The PDK used here is IHP SG13G2 with a modified .lib file: the timing, capacitance and power values were changed, while the .lef, .gds and wire RC files are unchanged. All results below are for the modified .lib, and differ from what the original PDK gives.

==> src/rtl/pyrx_pkg.sv <==
// rtl/pyrx_pkg.sv - shared state encoding and sizing defaults for the payload word packer
package pyrx_pkg;

    localparam int BUF_WORDS_DEF = 256;
    localparam int ADDR_W_DEF    = 8;

    localparam logic [9:0] BYTECNT_MAX = 10'd1023;

    typedef enum logic [1:0] {
        ST_IDLE  = 2'd0,
        ST_PACK  = 2'd1,
        ST_FLUSH = 2'd2
    } pyrx_state_e;

endpackage

==> src/rtl/pyrx_word_packer.sv <==
// rtl/pyrx_word_packer.sv - packs decoded payload bytes little-endian into 32-bit rx buffer words
module pyrx_word_packer
    import pyrx_pkg::*;
#(
    parameter int BUF_WORDS = BUF_WORDS_DEF,
    parameter int ADDR_W    = ADDR_W_DEF
) (
    input  logic              clk_6M,
    input  logic              rstz,
    input  logic              py_start_p,
    input  logic [7:0]        py_byte,
    input  logic              py_byte_valid_p,
    input  logic              py_end_p,
    output logic [ADDR_W-1:0] lnctrl_addr,
    output logic [31:0]       lnctrl_din,
    output logic              lnctrl_we,
    output logic [9:0]        py_bytecnt,
    output logic              py_done_p,
    output logic              py_ovf
);

    pyrx_state_e       r_state;
    pyrx_state_e       w_state_nxt;
    logic [31:0]       r_pack;
    logic [1:0]        r_lane;
    logic [ADDR_W:0]   r_addr;
    logic [31:0]       r_din;
    logic              r_we;
    logic [9:0]        r_bytecnt;
    logic              r_done;
    logic              r_ovf;

    logic              w_in_pack;
    logic              w_full;
    logic              w_take;
    logic              w_drop;
    logic              w_end;
    logic              w_word_done;
    logic              w_flush;
    logic [1:0]        w_lane_nxt;
    logic [31:0]       w_pack_merged;

    // A write in flight to the last word already counts as consuming it.
    assign w_full      = r_addr[ADDR_W] |
                         (r_we & (r_addr[ADDR_W-1:0] == ADDR_W'(BUF_WORDS - 1)));
    assign w_in_pack   = (r_state == ST_PACK) & ~py_start_p;
    assign w_take      = w_in_pack & py_byte_valid_p & ~w_full;
    assign w_drop      = w_in_pack & py_byte_valid_p & w_full;
    assign w_end       = w_in_pack & py_end_p;
    assign w_lane_nxt  = w_take ? r_lane + 2'd1 : r_lane;
    assign w_word_done = w_take & (r_lane == 2'd3);
    assign w_flush     = w_end & (w_lane_nxt != 2'd0);

    always_comb begin
        w_pack_merged = r_pack;
        if (w_take) begin
            w_pack_merged[{r_lane, 3'b000} +: 8] = py_byte;
        end
    end

    always_ff @(posedge clk_6M or negedge rstz) begin
        if (!rstz) begin
            r_state <= ST_IDLE;
        end else begin
            r_state <= w_state_nxt;
        end
    end

    always_comb begin
        w_state_nxt = r_state;
        if (py_start_p) begin
            w_state_nxt = ST_PACK;
        end else begin
            case (r_state)
                ST_IDLE:  w_state_nxt = ST_IDLE;
                ST_PACK:  if (w_end) w_state_nxt = w_flush ? ST_FLUSH : ST_IDLE;
                ST_FLUSH: w_state_nxt = ST_IDLE;
                default:  w_state_nxt = ST_IDLE;
            endcase
        end
    end

    always_ff @(posedge clk_6M or negedge rstz) begin
        if (!rstz) begin
            r_pack    <= '0;
            r_lane    <= '0;
            r_addr    <= '0;
            r_din     <= '0;
            r_we      <= 1'b0;
            r_bytecnt <= '0;
            r_done    <= 1'b0;
            r_ovf     <= 1'b0;
        end else begin
            r_we   <= 1'b0;
            r_done <= 1'b0;
            if (py_start_p) begin
                r_pack    <= '0;
                r_lane    <= '0;
                r_addr    <= '0;
                r_bytecnt <= '0;
                r_ovf     <= 1'b0;
            end else begin
                if (r_we && !r_addr[ADDR_W]) begin
                    r_addr <= r_addr + 1'b1;
                end
                if (w_take && (r_bytecnt != BYTECNT_MAX)) begin
                    r_bytecnt <= r_bytecnt + 10'd1;
                end
                if (w_drop) begin
                    r_ovf <= 1'b1;
                end
                r_lane <= w_end ? 2'd0 : w_lane_nxt;
                if (w_word_done || w_flush) begin
                    r_we   <= 1'b1;
                    r_din  <= w_pack_merged;
                    r_pack <= '0;
                end else begin
                    r_pack <= w_pack_merged;
                end
                if (w_end) begin
                    r_done <= 1'b1;
                end
            end
        end
    end

    // Once the buffer is exhausted the address parks on the last word instead of wrapping.
    assign lnctrl_addr = r_addr[ADDR_W] ? {ADDR_W{1'b1}} : r_addr[ADDR_W-1:0];
    assign lnctrl_din  = r_din;
    assign lnctrl_we   = r_we;
    assign py_bytecnt  = r_bytecnt;
    assign py_done_p   = r_done;
    assign py_ovf      = r_ovf;

endmodule

==> config.mk <==
export PLATFORM = ihp-sg13g2
export DESIGN_NAME = pyrx_word_packer
export DESIGN_NICKNAME = d
export VERILOG_FILES = /design/src/rtl/pyrx_pkg.sv /design/src/rtl/pyrx_word_packer.sv
export SDC_FILE = /design/constraint.sdc
export NUM_CORES = 1
export LEC_CHECK = 0
export BUFFER_PORTS_ARGS = -buffer_cell sg13g2_buf_2
export CORE_UTILIZATION = 51
export DETAILED_ROUTE_END_ITERATION = 10
export GPL_ROUTABILITY_DRIVEN = 0
export LIB_FILES = /design/modified/sg13g2_stdcell_typ_1p20V_25C.lib
export PLACE_DENSITY = 0.88
export SLEW_MARGIN = 20
export SYNTH_ARGS = -nofsm -noshare
export SYNTH_HDL_FRONTEND = slang
export SYNTH_SLANG_ARGS = --single-unit
==> constraint.sdc <==
create_clock -name clk_6M -period 2.2 [get_ports clk_6M]
set_input_delay 0.11 -clock clk_6M [delete_from_list [all_inputs] [get_ports clk_6M]]
set_output_delay 0.11 -clock clk_6M [all_outputs]
set_load 0.03 [all_outputs]
==> ihp-sg13g2_excerpts/config.mk <==
# Excerpt of ihp-sg13g2/config.mk
# A value set with ?= is a default, which the design's own settings replace.
export DONT_USE_CELLS += \
sg13g2_lgcp_1 \
sg13g2_sighold \
sg13g2_slgcp_1 \
sg13g2_dfrbp_2
export IO_PLACER_V ?= Metal2
export IO_PLACER_H ?= Metal3
export CORE_MARGIN ?= 17.5
export PLACE_DENSITY ?= 0.65
export MIN_ROUTING_LAYER    ?= Metal2
export MAX_ROUTING_LAYER    ?= Metal5
==> ihp-sg13g2_excerpts/tech.lef <==
# Excerpt of ihp-sg13g2/lef/sg13g2_tech.lef
LAYER Metal1
  TYPE ROUTING ;
  DIRECTION HORIZONTAL ;
  PITCH 0.42 ;
  WIDTH 0.16 ;
END Metal1
LAYER Metal2
  TYPE ROUTING ;
  DIRECTION VERTICAL ;
  PITCH 0.48 ;
  WIDTH 0.20 ;
END Metal2
LAYER Metal3
  TYPE ROUTING ;
  DIRECTION HORIZONTAL ;
  PITCH 0.42 ;
  WIDTH 0.20 ;
END Metal3
LAYER Metal4
  TYPE ROUTING ;
  DIRECTION VERTICAL ;
  PITCH 0.48 ;
  WIDTH 0.20 ;
END Metal4
LAYER Metal5
  TYPE ROUTING ;
  DIRECTION HORIZONTAL ;
  PITCH 0.42 ;
  WIDTH 0.20 ;
END Metal5
# Excerpt of ihp-sg13g2/lef/sg13g2_stdcell.lef
SITE CoreSite
  CLASS CORE ;
  SIZE 0.48 BY 3.78 ;
END CoreSite
==> ihp-sg13g2_excerpts/setRC.tcl <==
# Excerpt of ihp-sg13g2/setRC.tcl
# kohm/um and pF/um, for estimates until the routed wires are extracted.
set_layer_rc -layer Metal2 -resistance 2.53519E-03 -capacitance 1.69121E-04
set_layer_rc -layer Metal3 -resistance 1.54329E-03 -capacitance 1.82832E-04
set_layer_rc -layer Metal4 -resistance 6.31424E-04 -capacitance 1.66454E-04
set_layer_rc -layer Metal5 -resistance 6.84051E-04 -capacitance 8.57431E-05
set_wire_rc -signal -resistance 2.07259E-03 -capacitance 1.73072E-04
set_wire_rc -clock -resistance 2.48603E-03 -capacitance 1.44812E-04
==> ihp-sg13g2_excerpts/modified/cells.lib <==
/* Modified .lib (not the original IHP SG13G2 values) */
/* An excerpt, not the whole library; the values are the modified ones that the flow read. Cells:
   for some kinds of gate, the type with the most instances after synthesis (run 1). Some cells of
   the worst setup path after layout (run 1) are included. Some of that path's arcs have their delay
   table, with only the index points near the path's slews and loads. Where several tables fit an
   arc's edges, the slowest sets its delay; tables that set no delay on this path are left out. The
   other tables are samples, cut to their first index points. Other cells, attributes and tables are
   omitted. */
/* /design/modified/sg13g2_stdcell_typ_1p20V_25C.lib (modified) */
library (sg13g2_stdcell_typ_1p20V_25C) {
  delay_model : table_lookup;
  capacitive_load_unit (1,pf);
  leakage_power_unit : "1pW";
  time_unit : "1ns";
  voltage_unit : "1V";
  nom_voltage : 1.2;
  power_lut_template (POWER_7x7ds1) {
    variable_1 : input_transition_time;
    variable_2 : total_output_net_capacitance;
  }
  lu_table_template (TIMING_DELAY_7x7ds1) {
    variable_1 : input_net_transition;
    variable_2 : total_output_net_capacitance;
  }
  power_lut_template (passive_POWER_7x1ds1) {
    variable_1 : input_transition_time;
  }
  cell (sg13g2_a21oi_1) {
    area : 9.072;
    cell_leakage_power : 196.9;
    pin (Y) {
      direction : "output";
      function : "!((A1*A2)+B1)";
      max_capacitance : 0.3;
      timing () {
        related_pin : "A1";
        timing_sense : negative_unate;
        timing_type : combinational;
        cell_rise (TIMING_DELAY_7x7ds1) {
          index_1 ("0.0186, 0.0966, 0.174");
          index_2 ("0.001, 0.0234");
          values ( \
            "0.0727108, 0.27699", \
            "0.112604, 0.327301", \
            "0.134442, 0.369601" \
          );
        }
      }
    }
    pin (A1) {
      direction : "input";
      capacitance : 0.00244128;
      rise_capacitance : 0.0024186;
      fall_capacitance : 0.00246396;
    }
    pin (A2) {
      direction : "input";
      capacitance : 0.00247009;
      rise_capacitance : 0.00250761;
      fall_capacitance : 0.00243256;
    }
    pin (B1) {
      direction : "input";
      capacitance : 0.00233141;
      rise_capacitance : 0.00238853;
      fall_capacitance : 0.00227431;
    }
  }
  cell (sg13g2_and4_1) {
    area : 14.5152;
    cell_leakage_power : 174.695;
    pin (X) {
      direction : "output";
      function : "(A*B*C*D)";
      max_capacitance : 0.3;
      timing () {
        related_pin : "D";
        timing_sense : positive_unate;
        timing_type : combinational;
        cell_rise (TIMING_DELAY_7x7ds1) {
          index_1 ("0.0186, 0.0966, 0.174");
          index_2 ("0.001, 0.0234");
          values ( \
            "0.241627, 0.384951", \
            "0.289981, 0.433967", \
            "0.325494, 0.47129" \
          );
        }
      }
    }
    pin (A) {
      direction : "input";
      capacitance : 0.00170623;
      rise_capacitance : 0.00169661;
      fall_capacitance : 0.00171586;
    }
    pin (B) {
      direction : "input";
      capacitance : 0.00179697;
      rise_capacitance : 0.00182179;
      fall_capacitance : 0.00177214;
    }
    pin (C) {
      direction : "input";
      capacitance : 0.00179366;
      rise_capacitance : 0.00182518;
      fall_capacitance : 0.00176214;
    }
    pin (D) {
      direction : "input";
      capacitance : 0.00179939;
      rise_capacitance : 0.00183771;
      fall_capacitance : 0.00176106;
    }
  }
  cell (sg13g2_buf_1) {
    area : 7.2576;
    cell_leakage_power : 145.618;
    pin (X) {
      direction : "output";
      function : "A";
      max_capacitance : 0.3;
      timing () {
        related_pin : "A";
        timing_sense : positive_unate;
        timing_type : combinational;
        cell_fall (TIMING_DELAY_7x7ds1) {
          index_1 ("0.0966, 0.174, 0.3294");
          index_2 ("0.001, 0.0234, 0.039");
          values ( \
            "0.167543, 0.278587, 0.347087", \
            "0.206625, 0.320389, 0.389103", \
            "0.260141, 0.381394, 0.449922" \
          );
        }
      }
    }
    pin (A) {
      direction : "input";
      capacitance : 0.00192388;
      rise_capacitance : 0.00194882;
      fall_capacitance : 0.00189894;
    }
  }
  cell (sg13g2_buf_2) {
    area : 9.072;
    pin (X) {
      direction : "output";
      function : "A";
      max_capacitance : 0.6;
      timing () {
        related_pin : "A";
        timing_sense : positive_unate;
        timing_type : combinational;
        cell_rise (TIMING_DELAY_7x7ds1) {
          index_1 ("0.0186, 0.0966, 0.174");
          index_2 ("0.001, 0.0468");
          values ( \
            "0.109894, 0.247356", \
            "0.183276, 0.322857", \
            "0.230757, 0.373241" \
          );
        }
        cell_fall (TIMING_DELAY_7x7ds1) {
          index_1 ("0.174, 0.3294, 0.6408");
          index_2 ("0.001, 0.0468");
          values ( \
            "0.237517, 0.364378", \
            "0.303475, 0.439661", \
            "0.392723, 0.545966" \
          );
        }
      }
    }
    pin (A) {
      direction : "input";
      capacitance : 0.00222637;
      rise_capacitance : 0.00226355;
      fall_capacitance : 0.00218919;
    }
  }
  cell (sg13g2_dfrbpq_1) {
    area : 48.9888;
    cell_leakage_power : 607.514;
    pin (Q) {
      direction : "output";
      function : "IQ";
      max_capacitance : 0.3;
      timing () {
        related_pin : "CLK";
        timing_sense : non_unate;
        timing_type : rising_edge;
        cell_rise (TIMING_DELAY_7x7ds1) {
          index_1 ("0.0186, 0.0966");
          index_2 ("0.001, 0.0234");
          values ( \
            "0.226652, 0.321256", \
            "0.28113, 0.376568" \
          );
        }
      }
    }
    pin (CLK) {
      direction : "input";
      capacitance : 0.00296356;
      rise_capacitance : 0.0031772;
      fall_capacitance : 0.0027143;
      internal_power () {
        rise_power (passive_POWER_7x1ds1) {
          index_1 ("0.0186, 0.0966");
          values ( \
            "0.00883744, 0.0085284" \
          );
        }
      }
    }
    pin (D) {
      direction : "input";
      capacitance : 0.00151899;
      rise_capacitance : 0.0015082;
      fall_capacitance : 0.0015298;
    }
    pin (RESET_B) {
      direction : "input";
      capacitance : 0.00544273;
      rise_capacitance : 0.00545335;
      fall_capacitance : 0.00543387;
    }
    ff (IQ,IQN) {
      clear : "RESET_B'";
      clocked_on : "CLK";
      next_state : "D";
    }
  }
  cell (sg13g2_inv_1) {
    area : 5.4432;
    cell_leakage_power : 75.6038;
    pin (Y) {
      direction : "output";
      function : "!(A)";
      max_capacitance : 0.3;
      timing () {
        related_pin : "A";
        timing_sense : negative_unate;
        timing_type : combinational;
        cell_rise (TIMING_DELAY_7x7ds1) {
          index_1 ("0.0186, 0.0966");
          index_2 ("0.001, 0.0234");
          values ( \
            "0.0240607, 0.0993294", \
            "0.0466051, 0.149033" \
          );
        }
      }
    }
    pin (A) {
      direction : "input";
      capacitance : 0.00260938;
      rise_capacitance : 0.00265647;
      fall_capacitance : 0.0025623;
    }
  }
  cell (sg13g2_mux2_1) {
    area : 18.144;
    cell_leakage_power : 362.118;
    pin (X) {
      direction : "output";
      function : "(!S*A0)+(S*A1)";
      max_capacitance : 0.3;
      timing () {
        related_pin : "S";
        timing_sense : negative_unate;
        timing_type : combinational;
        when : "(A0 * !A1)";
        cell_fall (TIMING_DELAY_7x7ds1) {
          index_1 ("0.0966, 0.174, 0.3294");
          index_2 ("0.001, 0.0234, 0.039");
          values ( \
            "0.180592, 0.249897, 0.287958", \
            "0.202929, 0.272111, 0.310329", \
            "0.234971, 0.304251, 0.342364" \
          );
        }
      }
      internal_power () {
        related_pin : "S";
        rise_power (POWER_7x7ds1) {
          index_1 ("0.0186, 0.0966, 0.174");
          index_2 ("0.001, 0.0234, 0.039");
          values ( \
            "0.00707988, 0.00737675, 0.0073982", \
            "0.00700864, 0.00729045, 0.007336", \
            "0.0069843, 0.00721089, 0.00725894" \
          );
        }
      }
    }
    pin (A0) {
      direction : "input";
      capacitance : 0.00216883;
      rise_capacitance : 0.00220195;
      fall_capacitance : 0.0021357;
    }
    pin (A1) {
      direction : "input";
      capacitance : 0.00225;
      rise_capacitance : 0.00228298;
      fall_capacitance : 0.00221701;
    }
    pin (S) {
      direction : "input";
      capacitance : 0.00393924;
      rise_capacitance : 0.00397534;
      fall_capacitance : 0.00390314;
    }
  }
  cell (sg13g2_nand3_1) {
    area : 9.072;
    cell_leakage_power : 79.3382;
    pin (Y) {
      direction : "output";
      function : "!(A*B*C)";
      max_capacitance : 0.3;
      timing () {
        related_pin : "C";
        timing_sense : negative_unate;
        timing_type : combinational;
        cell_fall (TIMING_DELAY_7x7ds1) {
          index_1 ("0.0966, 0.174, 0.3294");
          index_2 ("0.001, 0.0234");
          values ( \
            "0.152523, 0.411724", \
            "0.183796, 0.460337", \
            "0.226778, 0.543589" \
          );
        }
      }
    }
    pin (A) {
      direction : "input";
      capacitance : 0.00319654;
      rise_capacitance : 0.00323647;
      fall_capacitance : 0.00315662;
    }
    pin (B) {
      direction : "input";
      capacitance : 0.00334053;
      rise_capacitance : 0.00345755;
      fall_capacitance : 0.00322352;
    }
    pin (C) {
      direction : "input";
      capacitance : 0.00330688;
      rise_capacitance : 0.00344128;
      fall_capacitance : 0.00317248;
    }
  }
  cell (sg13g2_nor2b_2) {
    area : 12.7008;
    cell_leakage_power : 416.159;
    pin (Y) {
      direction : "output";
      function : "!(A+!B_N)";
      max_capacitance : 0.6;
      timing () {
        related_pin : "A";
        timing_sense : negative_unate;
        timing_type : combinational;
        cell_rise (TIMING_DELAY_7x7ds1) {
          index_1 ("0.0186, 0.0966");
          index_2 ("0.001, 0.0468, 0.078");
          values ( \
            "0.0359446, 0.195294, 0.300798", \
            "0.0600272, 0.236624, 0.342292" \
          );
        }
      }
      internal_power () {
        related_pin : "B_N";
        rise_power (POWER_7x7ds1) {
          index_1 ("0.0186, 0.0966");
          index_2 ("0.001, 0.0468");
          values ( \
            "0.00530699, 0.00560901", \
            "0.00522038, 0.00551138" \
          );
        }
      }
    }
    pin (A) {
      direction : "input";
      capacitance : 0.00629553;
      rise_capacitance : 0.00646906;
      fall_capacitance : 0.00612202;
    }
    pin (B_N) {
      direction : "input";
      capacitance : 0.00297532;
      rise_capacitance : 0.00302477;
      fall_capacitance : 0.00292587;
    }
  }
  cell (sg13g2_o21ai_1) {
    area : 9.072;
    cell_leakage_power : 189.96;
    pin (Y) {
      direction : "output";
      function : "!((A1+A2)*B1)";
      max_capacitance : 0.3;
      timing () {
        related_pin : "A1";
        timing_sense : negative_unate;
        timing_type : combinational;
        cell_rise (TIMING_DELAY_7x7ds1) {
          index_1 ("0.0186, 0.0966");
          index_2 ("0.001, 0.0234, 0.039");
          values ( \
            "0.082215, 0.275061, 0.40711", \
            "0.117278, 0.314919, 0.447317" \
          );
        }
      }
    }
    pin (A1) {
      direction : "input";
      capacitance : 0.00289953;
      rise_capacitance : 0.00297919;
      fall_capacitance : 0.00281987;
    }
    pin (A2) {
      direction : "input";
      capacitance : 0.00287292;
      rise_capacitance : 0.00303368;
      fall_capacitance : 0.00271215;
    }
    pin (B1) {
      direction : "input";
      capacitance : 0.00276028;
      rise_capacitance : 0.00283767;
      fall_capacitance : 0.00268289;
    }
  }
  cell (sg13g2_or2_1) {
    area : 9.072;
    cell_leakage_power : 194.173;
    pin (X) {
      direction : "output";
      function : "(A+B)";
      max_capacitance : 0.3;
      timing () {
        related_pin : "A";
        timing_sense : positive_unate;
        timing_type : combinational;
        cell_rise (TIMING_DELAY_7x7ds1) {
          index_1 ("0.0186, 0.0966");
          index_2 ("0.001, 0.0234, 0.039");
          values ( \
            "0.0935687, 0.203086, 0.275185", \
            "0.15526, 0.265646, 0.337833" \
          );
        }
      }
    }
    pin (A) {
      direction : "input";
      capacitance : 0.00212313;
      rise_capacitance : 0.002115;
      fall_capacitance : 0.00213124;
    }
    pin (B) {
      direction : "input";
      capacitance : 0.00197552;
      rise_capacitance : 0.00202011;
      fall_capacitance : 0.00193093;
    }
  }
  cell (sg13g2_xor2_1) {
    area : 14.5152;
    cell_leakage_power : 264.288;
    pin (X) {
      direction : "output";
      function : "(A^B)";
      max_capacitance : 0.3;
      timing () {
        related_pin : "A";
        timing_sense : non_unate;
        timing_type : combinational;
        cell_rise (TIMING_DELAY_7x7ds1) {
          index_1 ("0.0186, 0.0966");
          index_2 ("0.001, 0.0234, 0.039");
          values ( \
            "0.0869148, 0.282187, 0.415929", \
            "0.129263, 0.331175, 0.465352" \
          );
        }
      }
    }
    pin (A) {
      direction : "input";
      capacitance : 0.0063198;
      rise_capacitance : 0.00639502;
      fall_capacitance : 0.00624457;
    }
    pin (B) {
      direction : "input";
      capacitance : 0.00564917;
      rise_capacitance : 0.00573845;
      fall_capacitance : 0.0055599;
    }
  }
}
(results with the modified .lib)
# After elaboration in Yosys (flattened, before gate mapping)

Cells that the tools add are included.
Widths: inputs -> output; s select.

$add $sub $neg: 4
Equal/unequal tests: 5
Shifts and indexed selects: 2
Mux-type cells: 22
Bitwise operators: 11
Reduce and logical (&&, ||, !) cells: 9

Operators by type and width:

| cell                   | count |
|---|---|
| $mux 32                | 3 |
| $bwmux 32              | 1 |
| $shift 8x7->32 const A | 1 |
| $shiftx 8x7->32        | 1 |
| $mux 10                | 2 |
| $mux 9                 | 2 |
| $mux 2                 | 7 |
| $add 10x1->10 const B  | 1 |
| $ne 10x10->1 const B   | 1 |
| $add 9x1->9 const B    | 1 |
| $and 1x1->1            | 8 |
| $eq 8x8->1 const B     | 1 |
| $mux 8                 | 1 |
| $reduce_bool 2->1      | 4 |
| $neg 5->7              | 1 |
| $mux 1                 | 6 |
| $ne 3x3->1 const B     | 1 |
| $add 2x1->2 const B    | 1 |
| $eq 2x1->1 const B     | 1 |
| $eq 2x2->1 const B     | 1 |
| $logic_and 1x1->1      | 2 |
| $not 1->1              | 2 |
| $reduce_and 2->1       | 1 |
| $logic_not 1->1        | 1 |
| other kinds (2)        | 2 |

Register bits: 90
Input port bits: 13
Output and inout port bits: 53
Word-level logic and storage cells: 62

# Logic depth before layout (Yosys ltp)

Gate-level depths: netlist (run 1).

Word-level depth: 12
Mapped depth: 8
Depth with buffers taken out: 5

# Least setup slack after synthesis (run 1)

No wires, ideal clock.

Path kind: flip-flop to flip-flop
From: register r_we, in the netlist lnctrl_we
To: register r_pack[10]
Library setup time: 0.176 ns
Arrival: 2.175 ns
Data required time: 2.024 ns
Setup slack: -0.151 ns
Cell stages (with the launch flop): 8
Path buffers: 2
Period minus slack after synthesis: 2.351 ns
Path through: dfrbpq_1 and4_1 nand3_1 a221oi_1 o21ai_1 buf_8 buf_16 nor2b_2

Longest elaborated chain between the ends: 10
Elaborated cells on any way between the ends: 12
Those cells by class: 4 x mux; 6 x bitwise; 2 x reduce/logical

Ends and longest elaborated chain:

| what                   | RTL line                | RTL |
|---|---|---|
| from (decl)            | pyrx_word_packer.sv:28  | `logic r_we;` |
| from (signal assigned) | pyrx_word_packer.sv:89  | `r_we <= 1'b0;` |
| from (signal assigned) | pyrx_word_packer.sv:94  | `r_we <= 1'b0;` |
| from (signal assigned) | pyrx_word_packer.sv:114 | `r_we <= 1'b1;` |
| $and 1x1->1 (*)        | pyrx_word_packer.sv:45  | `(r_we & (r_addr[ADDR_W-1:0] == ADDR_W'(BUF_WORDS - 1)));` |
| $or 1x1->1 (*)         | pyrx_word_packer.sv:44  | `assign w_full = r_addr[ADDR_W] \|` |
| $not 1->1 (*)          | pyrx_word_packer.sv:47  | `assign w_take = w_in_pack & py_byte_valid_p & ~w_full;` |
| $and 1x1->1 (*)        | pyrx_word_packer.sv:47  |  |
| $mux 2                 | pyrx_word_packer.sv:50  | `assign w_lane_nxt = w_take ? r_lane + 2'd1 : r_lane;` |
| $reduce_bool 2->1      | pyrx_word_packer.sv:52  | `assign w_flush = w_end & (w_lane_nxt != 2'd0);` |
| $and 1x1->1            | pyrx_word_packer.sv:52  |  |
| $logic_or 1x1->1       | pyrx_word_packer.sv:113 | `if (w_word_done \|\| w_flush) begin` |
| $mux 32 (*)            | pyrx_word_packer.sv:113 |  |
| $mux 32 (*)            | pyrx_word_packer.sv:96  | `if (py_start_p) begin` |
| to (signal assigned)   | pyrx_word_packer.sv:118 | `r_pack <= w_pack_merged;` |
| to (decl)              | pyrx_word_packer.sv:24  | `logic [31:0] r_pack;` |

Every way passes the cells marked *; elsewhere a longest branch is shown, timed or not.
A chain may end at the register's enable or synchronous reset.

# Worst setup path after layout (run 1)

From: register r_addr[3]
To: register r_din[24], in the netlist lnctrl_din[24]

Longest elaborated chain between the ends: 10
Elaborated cells on any way between the ends: 12
Those cells by class: 1 x eq/ne; 2 x mux; 6 x bitwise; 3 x reduce/logical

Ends and longest elaborated chain:

| what                       | RTL line                | RTL |
|---|---|---|
| from (decl)                | pyrx_word_packer.sv:26  | `logic [ADDR_W:0] r_addr;` |
| from (signal assigned)     | pyrx_word_packer.sv:104 | `r_addr <= r_addr + 1'b1;` |
| $eq 8x8->1 (*)             | pyrx_word_packer.sv:45  |  |
| $and 1x1->1 (*)            | pyrx_word_packer.sv:45  |  |
| $or 1x1->1 (*)             | pyrx_word_packer.sv:44  |  |
| $not 1->1 (*)              | pyrx_word_packer.sv:47  |  |
| $and 1x1->1 (*)            | pyrx_word_packer.sv:47  |  |
| $mux 2                     | pyrx_word_packer.sv:50  |  |
| $reduce_bool 2->1          | pyrx_word_packer.sv:52  |  |
| $and 1x1->1                | pyrx_word_packer.sv:52  |  |
| $logic_or 1x1->1           | pyrx_word_packer.sv:113 |  |
| $reduce_and 2->1 (no line) | n/a                     |  |
| to (signal assigned)       | pyrx_word_packer.sv:115 | `r_din <= w_pack_merged;` |
| to (decl)                  | pyrx_word_packer.sv:27  | `logic [31:0] r_din;` |

Marked as above.

# Cells and area after synthesis (run 1), for the excerpt's cell types

Cells by type:

| library cell                  | count | area of all instances (sq um) |
|---|---|---|
| dfrbpq_1                      | 90    | 4409.0 |
| mux2_1                        | 67    | 1215.6 |
| nor2b_2                       | 30    | 381.0 |
| nand3_1                       | 10    | 90.7 |
| o21ai_1                       | 10    | 90.7 |
| buf_1                         | 9     | 65.3 |
| or2_1                         | 8     | 72.6 |
| inv_1                         | 8     | 43.5 |
| a21oi_1                       | 6     | 54.4 |
| and4_1                        | 5     | 72.6 |
| xor2_1                        | 5     | 72.6 |
| buf_2                         | 1     | 9.1 |
| types not in the excerpt (16) | 72    | 845.5 |
| all cells                     | 321   | 7422.7 |

# Cell delays on the worst setup path of the routed design (run 1)

With extracted wires. A load is pins plus wire; the timer also models wire resistance, so a delay can differ from the table's value at that load.

Path kind: flip-flop to flip-flop
Launch clock arrival: 0.6927 ns

Arc by arc:

| library cell | arc      | edges        | wire delay to the input (ns) | slew at the input (ns) | load capacitance (pF) | cell delay (ns) |
|---|---|---|---|---|---|---|
| dfrbpq_1     | CLK -> Q | rise -> rise | 0.0000                       | 0.0811                 | 0.0082                | 0.3007 |
| and4_1       | D -> X   | rise -> rise | 0.0001                       | 0.0625                 | 0.0131                | 0.3462 |
| nand3_1      | C -> Y   | rise -> fall | 0.0001                       | 0.1312                 | 0.0149                | 0.3324 |
| buf_2        | A -> X   | fall -> fall | 0.0002                       | 0.2970                 | 0.0234                | 0.3553 |
| buf_1        | A -> X   | fall -> fall | 0.0002                       | 0.1092                 | 0.0089                | 0.2132 |
| nand3_1      | C -> Y   | fall -> rise | 0.0002                       | 0.0756                 | 0.0139                | 0.1770 |
| buf_2        | A -> X   | rise -> rise | 0.0002                       | 0.1676                 | 0.0363                | 0.3360 |
| mux2_1       | S -> X   | rise -> fall | 0.0009                       | 0.1677                 | 0.0152                | 0.2447 |
| mux2_1       | A1 -> X  | fall -> fall | 0.0002                       | 0.0753                 | 0.0020                | 0.1294 |

Arrival: 3.1297 ns
Data required time: 2.7419 ns
Setup slack: -0.3878 ns

(results with the modified .lib)
==> results of run 1 <==
-- layout make-up --
type,count,area [um^2],share of cell area
Sequential cell,90,4420,0.465
Clock buffer,32,544,0.0573
Inverter,8,43.5,0.00458
Multi-Input combinational cell,206,2750,0.289
Timing Repair Buffer,168,1750,0.184
-- per-stage QoR --
stage	hold slack (ns)	TNS [ns]	cell area [um^2]	utilization	instances
floorplan	0.224	-0.795	7430	-	321
global placement	0.401	-3.22	8200	0.583	433
detailed placement	0.407	-8.50	8200	0.583	433
CTS	-0.139	-6.67	9250	0.658	493
global route	0.114	-30.65	9500	0.675	504
finish	0.141	-23.17	9500	0.675	504
-- state kept, by name (all words and copies together), names as in the netlist --
register	flops
lnctrl_din	32
lnctrl_we	1
py_bytecnt	10
py_done_p	1
py_ovf	1
r_addr	9
r_lane	2
r_pack	32
r_state	2
-- worst min path at each step --
stage | from | endpoint | slack [ns] | depth (start not counted)
after floorplan | py_end_p | r_state[0]$_DFFE_PN0P_ | 0.22 | 1
after global placement | py_end_p | r_state[0]$_DFFE_PN0P_ | 0.40 | 2
after detailed placement | lnctrl_din[6]$_DFFE_PN0P_ | lnctrl_din[6]$_DFFE_PN0P_ | 0.41 | 1
after CTS | py_byte[2] | r_pack[26]$_DFF_PN0_ | -0.14 | 3
after global routing | rstz | py_bytecnt[4]$_DFFE_PN0P_ | 0.11 | 2
final | rstz | py_bytecnt[4]$_DFFE_PN0P_ | 0.14 | 2
-- cell usage in the layout, fill, tap and decap left out, types with 10 or more instances in the layout --
master,count
buf_8,32
buf_1,69
dlygate4sd3_1,12
nor2b_2,31
mux2_1,67
nor2_1,13
buf_2,78
o21ai_1,10
dfrbpq_1,85
nand3_1,10
-- metal layers --
metal / part of all wire / vias to the layer above / wire, um / GRT usage
Metal4: 0.083 / 6 / 1410 / 0.00321
Metal5: 0.00088 / - / 15 / 0
Metal2: 0.54 / 1588 / 9240 / 0.238
Metal1: - / 1532 / - / -
Metal3: 0.37 / 207 / 6370 / 0.118
-- what timing repair did --
action                     in CTS  in global routing
pin swaps                       8                 14
setup buffers                  17                 11
setup endpoints to repair      77                 86
resized for setup              28                 27
hold endpoints to repair       69                  8
hold buffers                   11                  1
-- cell families (layout without fill, tap and decap cells) --
| group | count (synthesis) | in the layout | synth area share |
|---|---|---|---|
| xor gates and xnor gates | 9 | 9 | 0.0176 |
| AOI/OAI and AO/OA | 18 | 18 | 0.0235 |
| DFF | 90 | 90 | 0.594 |
| buffers and inverters | 25 | 208 | 0.0469 |
| muxes | 67 | 67 | 0.164 |
| and+or+nand+nor | 112 | 112 | 0.154 |
-- report_power, final --
| group | switching [mW] | internal [mW] | total, mW |
|---|---|---|---|
| Sequential | 0.0148 | 1.79 | 1.80 |
| Clock | 0.443 | 0.546 | 0.989 |
| Combinational | 0.143 | 0.0877 | 0.230 |
| Total | 0.600 | 2.42 | 3.02 |
==> flow_metrics.env, run 1 <==
export IMPL_outcome="complete, but fails checks"
export IMPL_violations="fanout limit, setup timing"
export IMPL_required_ns=2.74
export IMPL_critPathSlowestCell="buf_2"
export IMPL_core_rowCount=31
export IMPL_grt_pass1_wl_um=23200
export IMPL_max_freq_mhz=386
export IMPL_setup_viol=74
export IMPL_finClkSkew_ns=0.0170
export IMPL_ys_warn_count=1
export IMPL_nets=504
export IMPL_grt_usage=0.0864
export IMPL_place_ws_ns=-0.191
export IMPL_tightestPinTransition_ns=0.520
export IMPL_fill_cells=566
export IMPL_critPathTopFamily="buffers and inverters"
export IMPL_peakVddDrop_mv=2.35
export IMPL_synthesis_area_um2=7420
export IMPL_r2r_end="lnctrl_din[24]$_DFFE_PN0P_"
export IMPL_remaining_drc_errors=0
export IMPL_clk_pin_slew_ns=0.09
export IMPL_setup_slack_ns=-0.388
export IMPL_path_depth=8
export IMPL_postSynthCellCount=321
export IMPL_fp_dieW_um=156
export IMPL_worstReg2RegStart="r_addr[3]$_DFFE_PN0P_"
export IMPL_cp_arrival_ns=3.13
export IMPL_cts_path_max_buffers=2
export IMPL_coreArea_um2=14100
export IMPL_firstDrtPassIters=5
export IMPL_setup_worst_path_end_class="flip-flop"
export IMPL_hold_class="in -> async"
export IMPL_synthFlopType="dfrbpq_1"
export IMPL_ys_seq_area_frac=0.594
export IMPL_critPathMaxFanout=5
export IMPL_finalHoldViolCount=0
export IMPL_p_total_mw=3.02
export IMPL_worst_path_buf_inv=3
export IMPL_clockRootBuffer="buf_4"
export IMPL_r2r_worst_path_cells=8
export IMPL_io_pins=66
export IMPL_synth_top_cell_area_share=0.594
export IMPL_port_buffers=65
export IMPL_drive_above_1_share=0.335
export IMPL_timing_slew_headroom=0.793
export IMPL_nWellTaps=0
export IMPL_yosys_area_top_type="dfrbpq_1"
export IMPL_critPathMaxStageDelay_ns=0.36
export IMPL_worst_setup_path_startpoint="r_addr[3]$_DFFE_PN0P_"
export IMPL_p_leak_nw=390
export IMPL_drt_iter0_drc=246
export IMPL_die_area_um2=24200
export IMPL_rsz0062_at_grt="true"
export IMPL_wl_per_cell_um=33.8
export IMPL_start_kind="flip-flop"
export IMPL_fin_crit_sh=1.18
export IMPL_synth_area_leaders="dfrbpq_1 (59%), mux2_1 (16%), nor2b_2 (5.1%), buf_16 (1.8%), nor2_1 (1.4%)"
export IMPL_critical_path_class="reg -> reg"
export IMPL_cts_htree_levels=4
export IMPL_synth_fp_nets=334
export IMPL_initial_core_util=0.528
export IMPL_path_cells="and4_1 > nand3_1 > buf_2 > buf_1 > nand3_1 > buf_2 > mux2_1 > mux2_1"
export IMPL_postRouteAntennaNets=0
export IMPL_clock_sinks=90
export IMPL_area_delta_synth_final_pct=28.0
export IMPL_grt_overflow_total=0
export IMPL_yosysMostFrequentCell="dfrbpq_1"
export IMPL_dr_total_vias=3333
export IMPL_power_density_nw_per_um2=318
export IMPL_vias_per_cell=6.61
export IMPL_clk_latency_ns=0.71
export IMPL_min_period_ns=2.59
export IMPL_diodes=0
export IMPL_ff2ff_setup_slack_ns=-0.39
export IMPL_grt_start_max_net_pins=17
export IMPL_wl_um=17000
export IMPL_dpl_hpwl_um=9970
export IMPL_synth_seq_cells=90
export IMPL_antenna_found_initial=0
export IMPL_drv_fanout=1
export IMPL_cts_inserted_buffers=17
export IMPL_syn_area_per_cell_um2=23.1
export IMPL_synth_common_cells="dfrbpq_1 (90), mux2_1 (67), nor2b_2 (30)"
export IMPL_yosysUniqueCellTypes=28
export IMPL_die_h_um=156
export IMPL_cts_tree="done"
export IMPL_crit_end="lnctrl_din[24]$_DFFE_PN0P_"
export IMPL_drv_cap=0
export IMPL_final_max_slew_viol_count=0
export IMPL_grt_pass1_vias=3176
No activity file was read; power rests on OpenSTA's default activity.
==> run 2, diff against run 1 <==
Settings changed: CORE_UTILIZATION 51 to 60, PLACE_DENSITY 0.88 to 0.95.
Clock period 2.2 ns to 2.98 ns, I/O delays scaled along.
(results with the modified .lib)
==> run 2 against run 1 <==
The flow finishes with violations (fanout limit). Global-route usage fell by 0.12 points. Via count fell by 18%. Critical path type unchanged. Sequential share of layout area rose by 4.1 points. Flip-flop and latch count did not move. Worst setup slack improved by 0.66 ns. Sequential power fell by 26%.
==> flow_metrics.env, run 2 (synthesis results as in run 1) <==
export IMPL_outcome="complete, but fails checks"
export IMPL_violations="fanout limit"
export IMPL_layout_commonest_cell="dfrbpq_1"
export IMPL_cts_htree_levels=4
export IMPL_start_kind="flip-flop"
export IMPL_nets=456
export IMPL_drt_iter0_drc=169
export IMPL_dpl_hpwl_um=9500
export IMPL_clk_latency_ns=0.69
export IMPL_place_inst=412
export IMPL_tightestPinTransition_ns=0.858
export IMPL_final_max_slew_viol_count=0
export IMPL_peakVddDrop_mv=1.77
export IMPL_dr_total_vias=2741
export IMPL_antenna_found_initial=0
export IMPL_setup_viol=0
export IMPL_fin_crit_sh=0.907
export IMPL_p_total_mw=2.14
export IMPL_r2r_worst_path_cells=8
export IMPL_initial_core_util=0.611
export IMPL_wl_per_cell_um=28.5
export IMPL_power_density_nw_per_um2=245
export IMPL_cp_arrival_ns=3.22
export IMPL_tns_ns=0
export IMPL_post_cts_setup_buffers=0
export IMPL_worst_setup_path_startpoint="r_addr[2]$_DFFE_PN0P_"
export IMPL_required_ns=3.50
export IMPL_fp_dieW_um=146
export IMPL_io_pins=66
export IMPL_die_area_um2=21400
export IMPL_core_rowCount=29
export IMPL_grt_usage=0.0852
export IMPL_worstReg2RegStart="r_addr[2]$_DFFE_PN0P_"
export IMPL_finalHoldViolCount=0
export IMPL_port_buffers=65
export IMPL_clock_sinks=90
export IMPL_min_period_ns=2.70
export IMPL_placed_cell_area_um2=8030
export IMPL_area_delta_synth_final_pct=17.3
export IMPL_clockRootBuffer="buf_4"
export IMPL_ff2ff_setup_slack_ns=0.28
export IMPL_grt_pass1_wl_um=20300
export IMPL_layout_common_cells="dfrbpq_1 (90), mux2_1 (67), buf_2 (67), buf_1 (40), nor2b_2 (30)"
export IMPL_p_leak_nw=300
export IMPL_max_freq_mhz=370
export IMPL_cts_path_max_buffers=2
export IMPL_r2r_end="r_pack[21]$_DFF_PN0_"
export IMPL_hold_slack_ns=0.197
export IMPL_critPathMaxFanout=6
export IMPL_clk_pin_slew_ns=0.08
export IMPL_critical_path_class="reg -> reg"
export IMPL_diodes=0
export IMPL_vias_per_cell=6.13
export IMPL_coreArea_um2=12200
export IMPL_remaining_drc_errors=0
export IMPL_grt_overflow_total=0
export IMPL_layoutNonFillerInstCount=447
export IMPL_die_h_um=146
export IMPL_wl_um=12800
export IMPL_design_area_um2=8710
export IMPL_finClkSkew_ns=0.00575
export IMPL_cts_tree="done"
export IMPL_hold_class="in -> async"
export IMPL_drv_fanout=1
export IMPL_crit_end="r_pack[21]$_DFF_PN0_"
export IMPL_rsz0062_at_grt="false"
export IMPL_grt_pass1_vias=2962
export IMPL_drive_above_1_share=0.275
export IMPL_timing_slew_headroom=0.658
export IMPL_cts_inserted_buffers=17
export IMPL_nWellTaps=0
export IMPL_setup_worst_path_end_class="flip-flop"
export IMPL_drv_cap=0
export IMPL_grt_start_max_net_pins=17
export IMPL_postRouteAntennaNets=0
export IMPL_firstDrtPassIters=4
run 2: cell types whose count changed in the layout (fill, tap and decap cells not counted), sizes merged:
cell	before	now
buf	188	131
run 2: power breakdown:
group          switching [mW]  total (mW)  internal, mW
Clock                   0.291       0.669         0.378
Sequential             0.0106        1.33          1.32
Combinational          0.0861       0.135        0.0493
Total                   0.388        2.14          1.75
run 2: worst max-delay path, cell delays in order, from the launching register on:
cell	delay (ns)
dfrbpq_1	0.38
and4_1	0.36
nand3_1	0.24
buf_1	0.32
a21oi_1	0.26
o21ai_1	0.15
buf_1	0.35
buf_2	0.37
nor2b_2	0.09
run 2: per-layer routing:
layer	share of wire	up-vias	wire, um	global-route usage
Metal4	0.027	0	345	0.000648
Metal3	0.43	66	5510	0.132
Metal1	-	1425	-	-
Metal2	0.54	1250	6900	0.219
Metal5	0	-	0	0
run 2: how the worst min path moves through the flow:
stage / startpoint / endpoint / cells after the start
2_1_floorplan: py_end_p / r_state[0]$_DFFE_PN0P_ / 1
3_3_place_gp: lnctrl_din[29]$_DFFE_PN0P_ / lnctrl_din[29]$_DFFE_PN0P_ / 1
3_5_place_dp: lnctrl_din[22]$_DFFE_PN0P_ / lnctrl_din[22]$_DFFE_PN0P_ / 1
4_1_cts: rstz / py_bytecnt[5]$_DFFE_PN0P_ / 2
5_1_grt: rstz / py_bytecnt[5]$_DFFE_PN0P_ / 2
6_report: rstz / py_bytecnt[5]$_DFFE_PN0P_ / 2
run 2: repair_timing:
| item | CTS | global route |
|---|---|---|
| setup endpoints to repair | 0 | 8 |
| gates resized for setup | 0 | 1 |
| hold buffers | 12 | 0 |
| endpoints found under the hold margin | 69 | 0 |
run 2: area by class of cell:
type / instances / area (um^2)
flip-flops and latches: 90 / 4410
fillers: 507 / 3450
inverters: 8 / 43.5
repair buffers: 120 / 1110
multi-input cells: 206 / 2670
clock buffers: 23 / 479
run 2: through the flow:
step,setup slack (ns),util
2_1_floorplan,0.629,-
3_3_place_gp,0.494,0.660
3_5_place_dp,0.266,0.660
4_1_cts,0.229,0.716
5_1_grt,0.0304,0.716
6_report,0.277,0.716
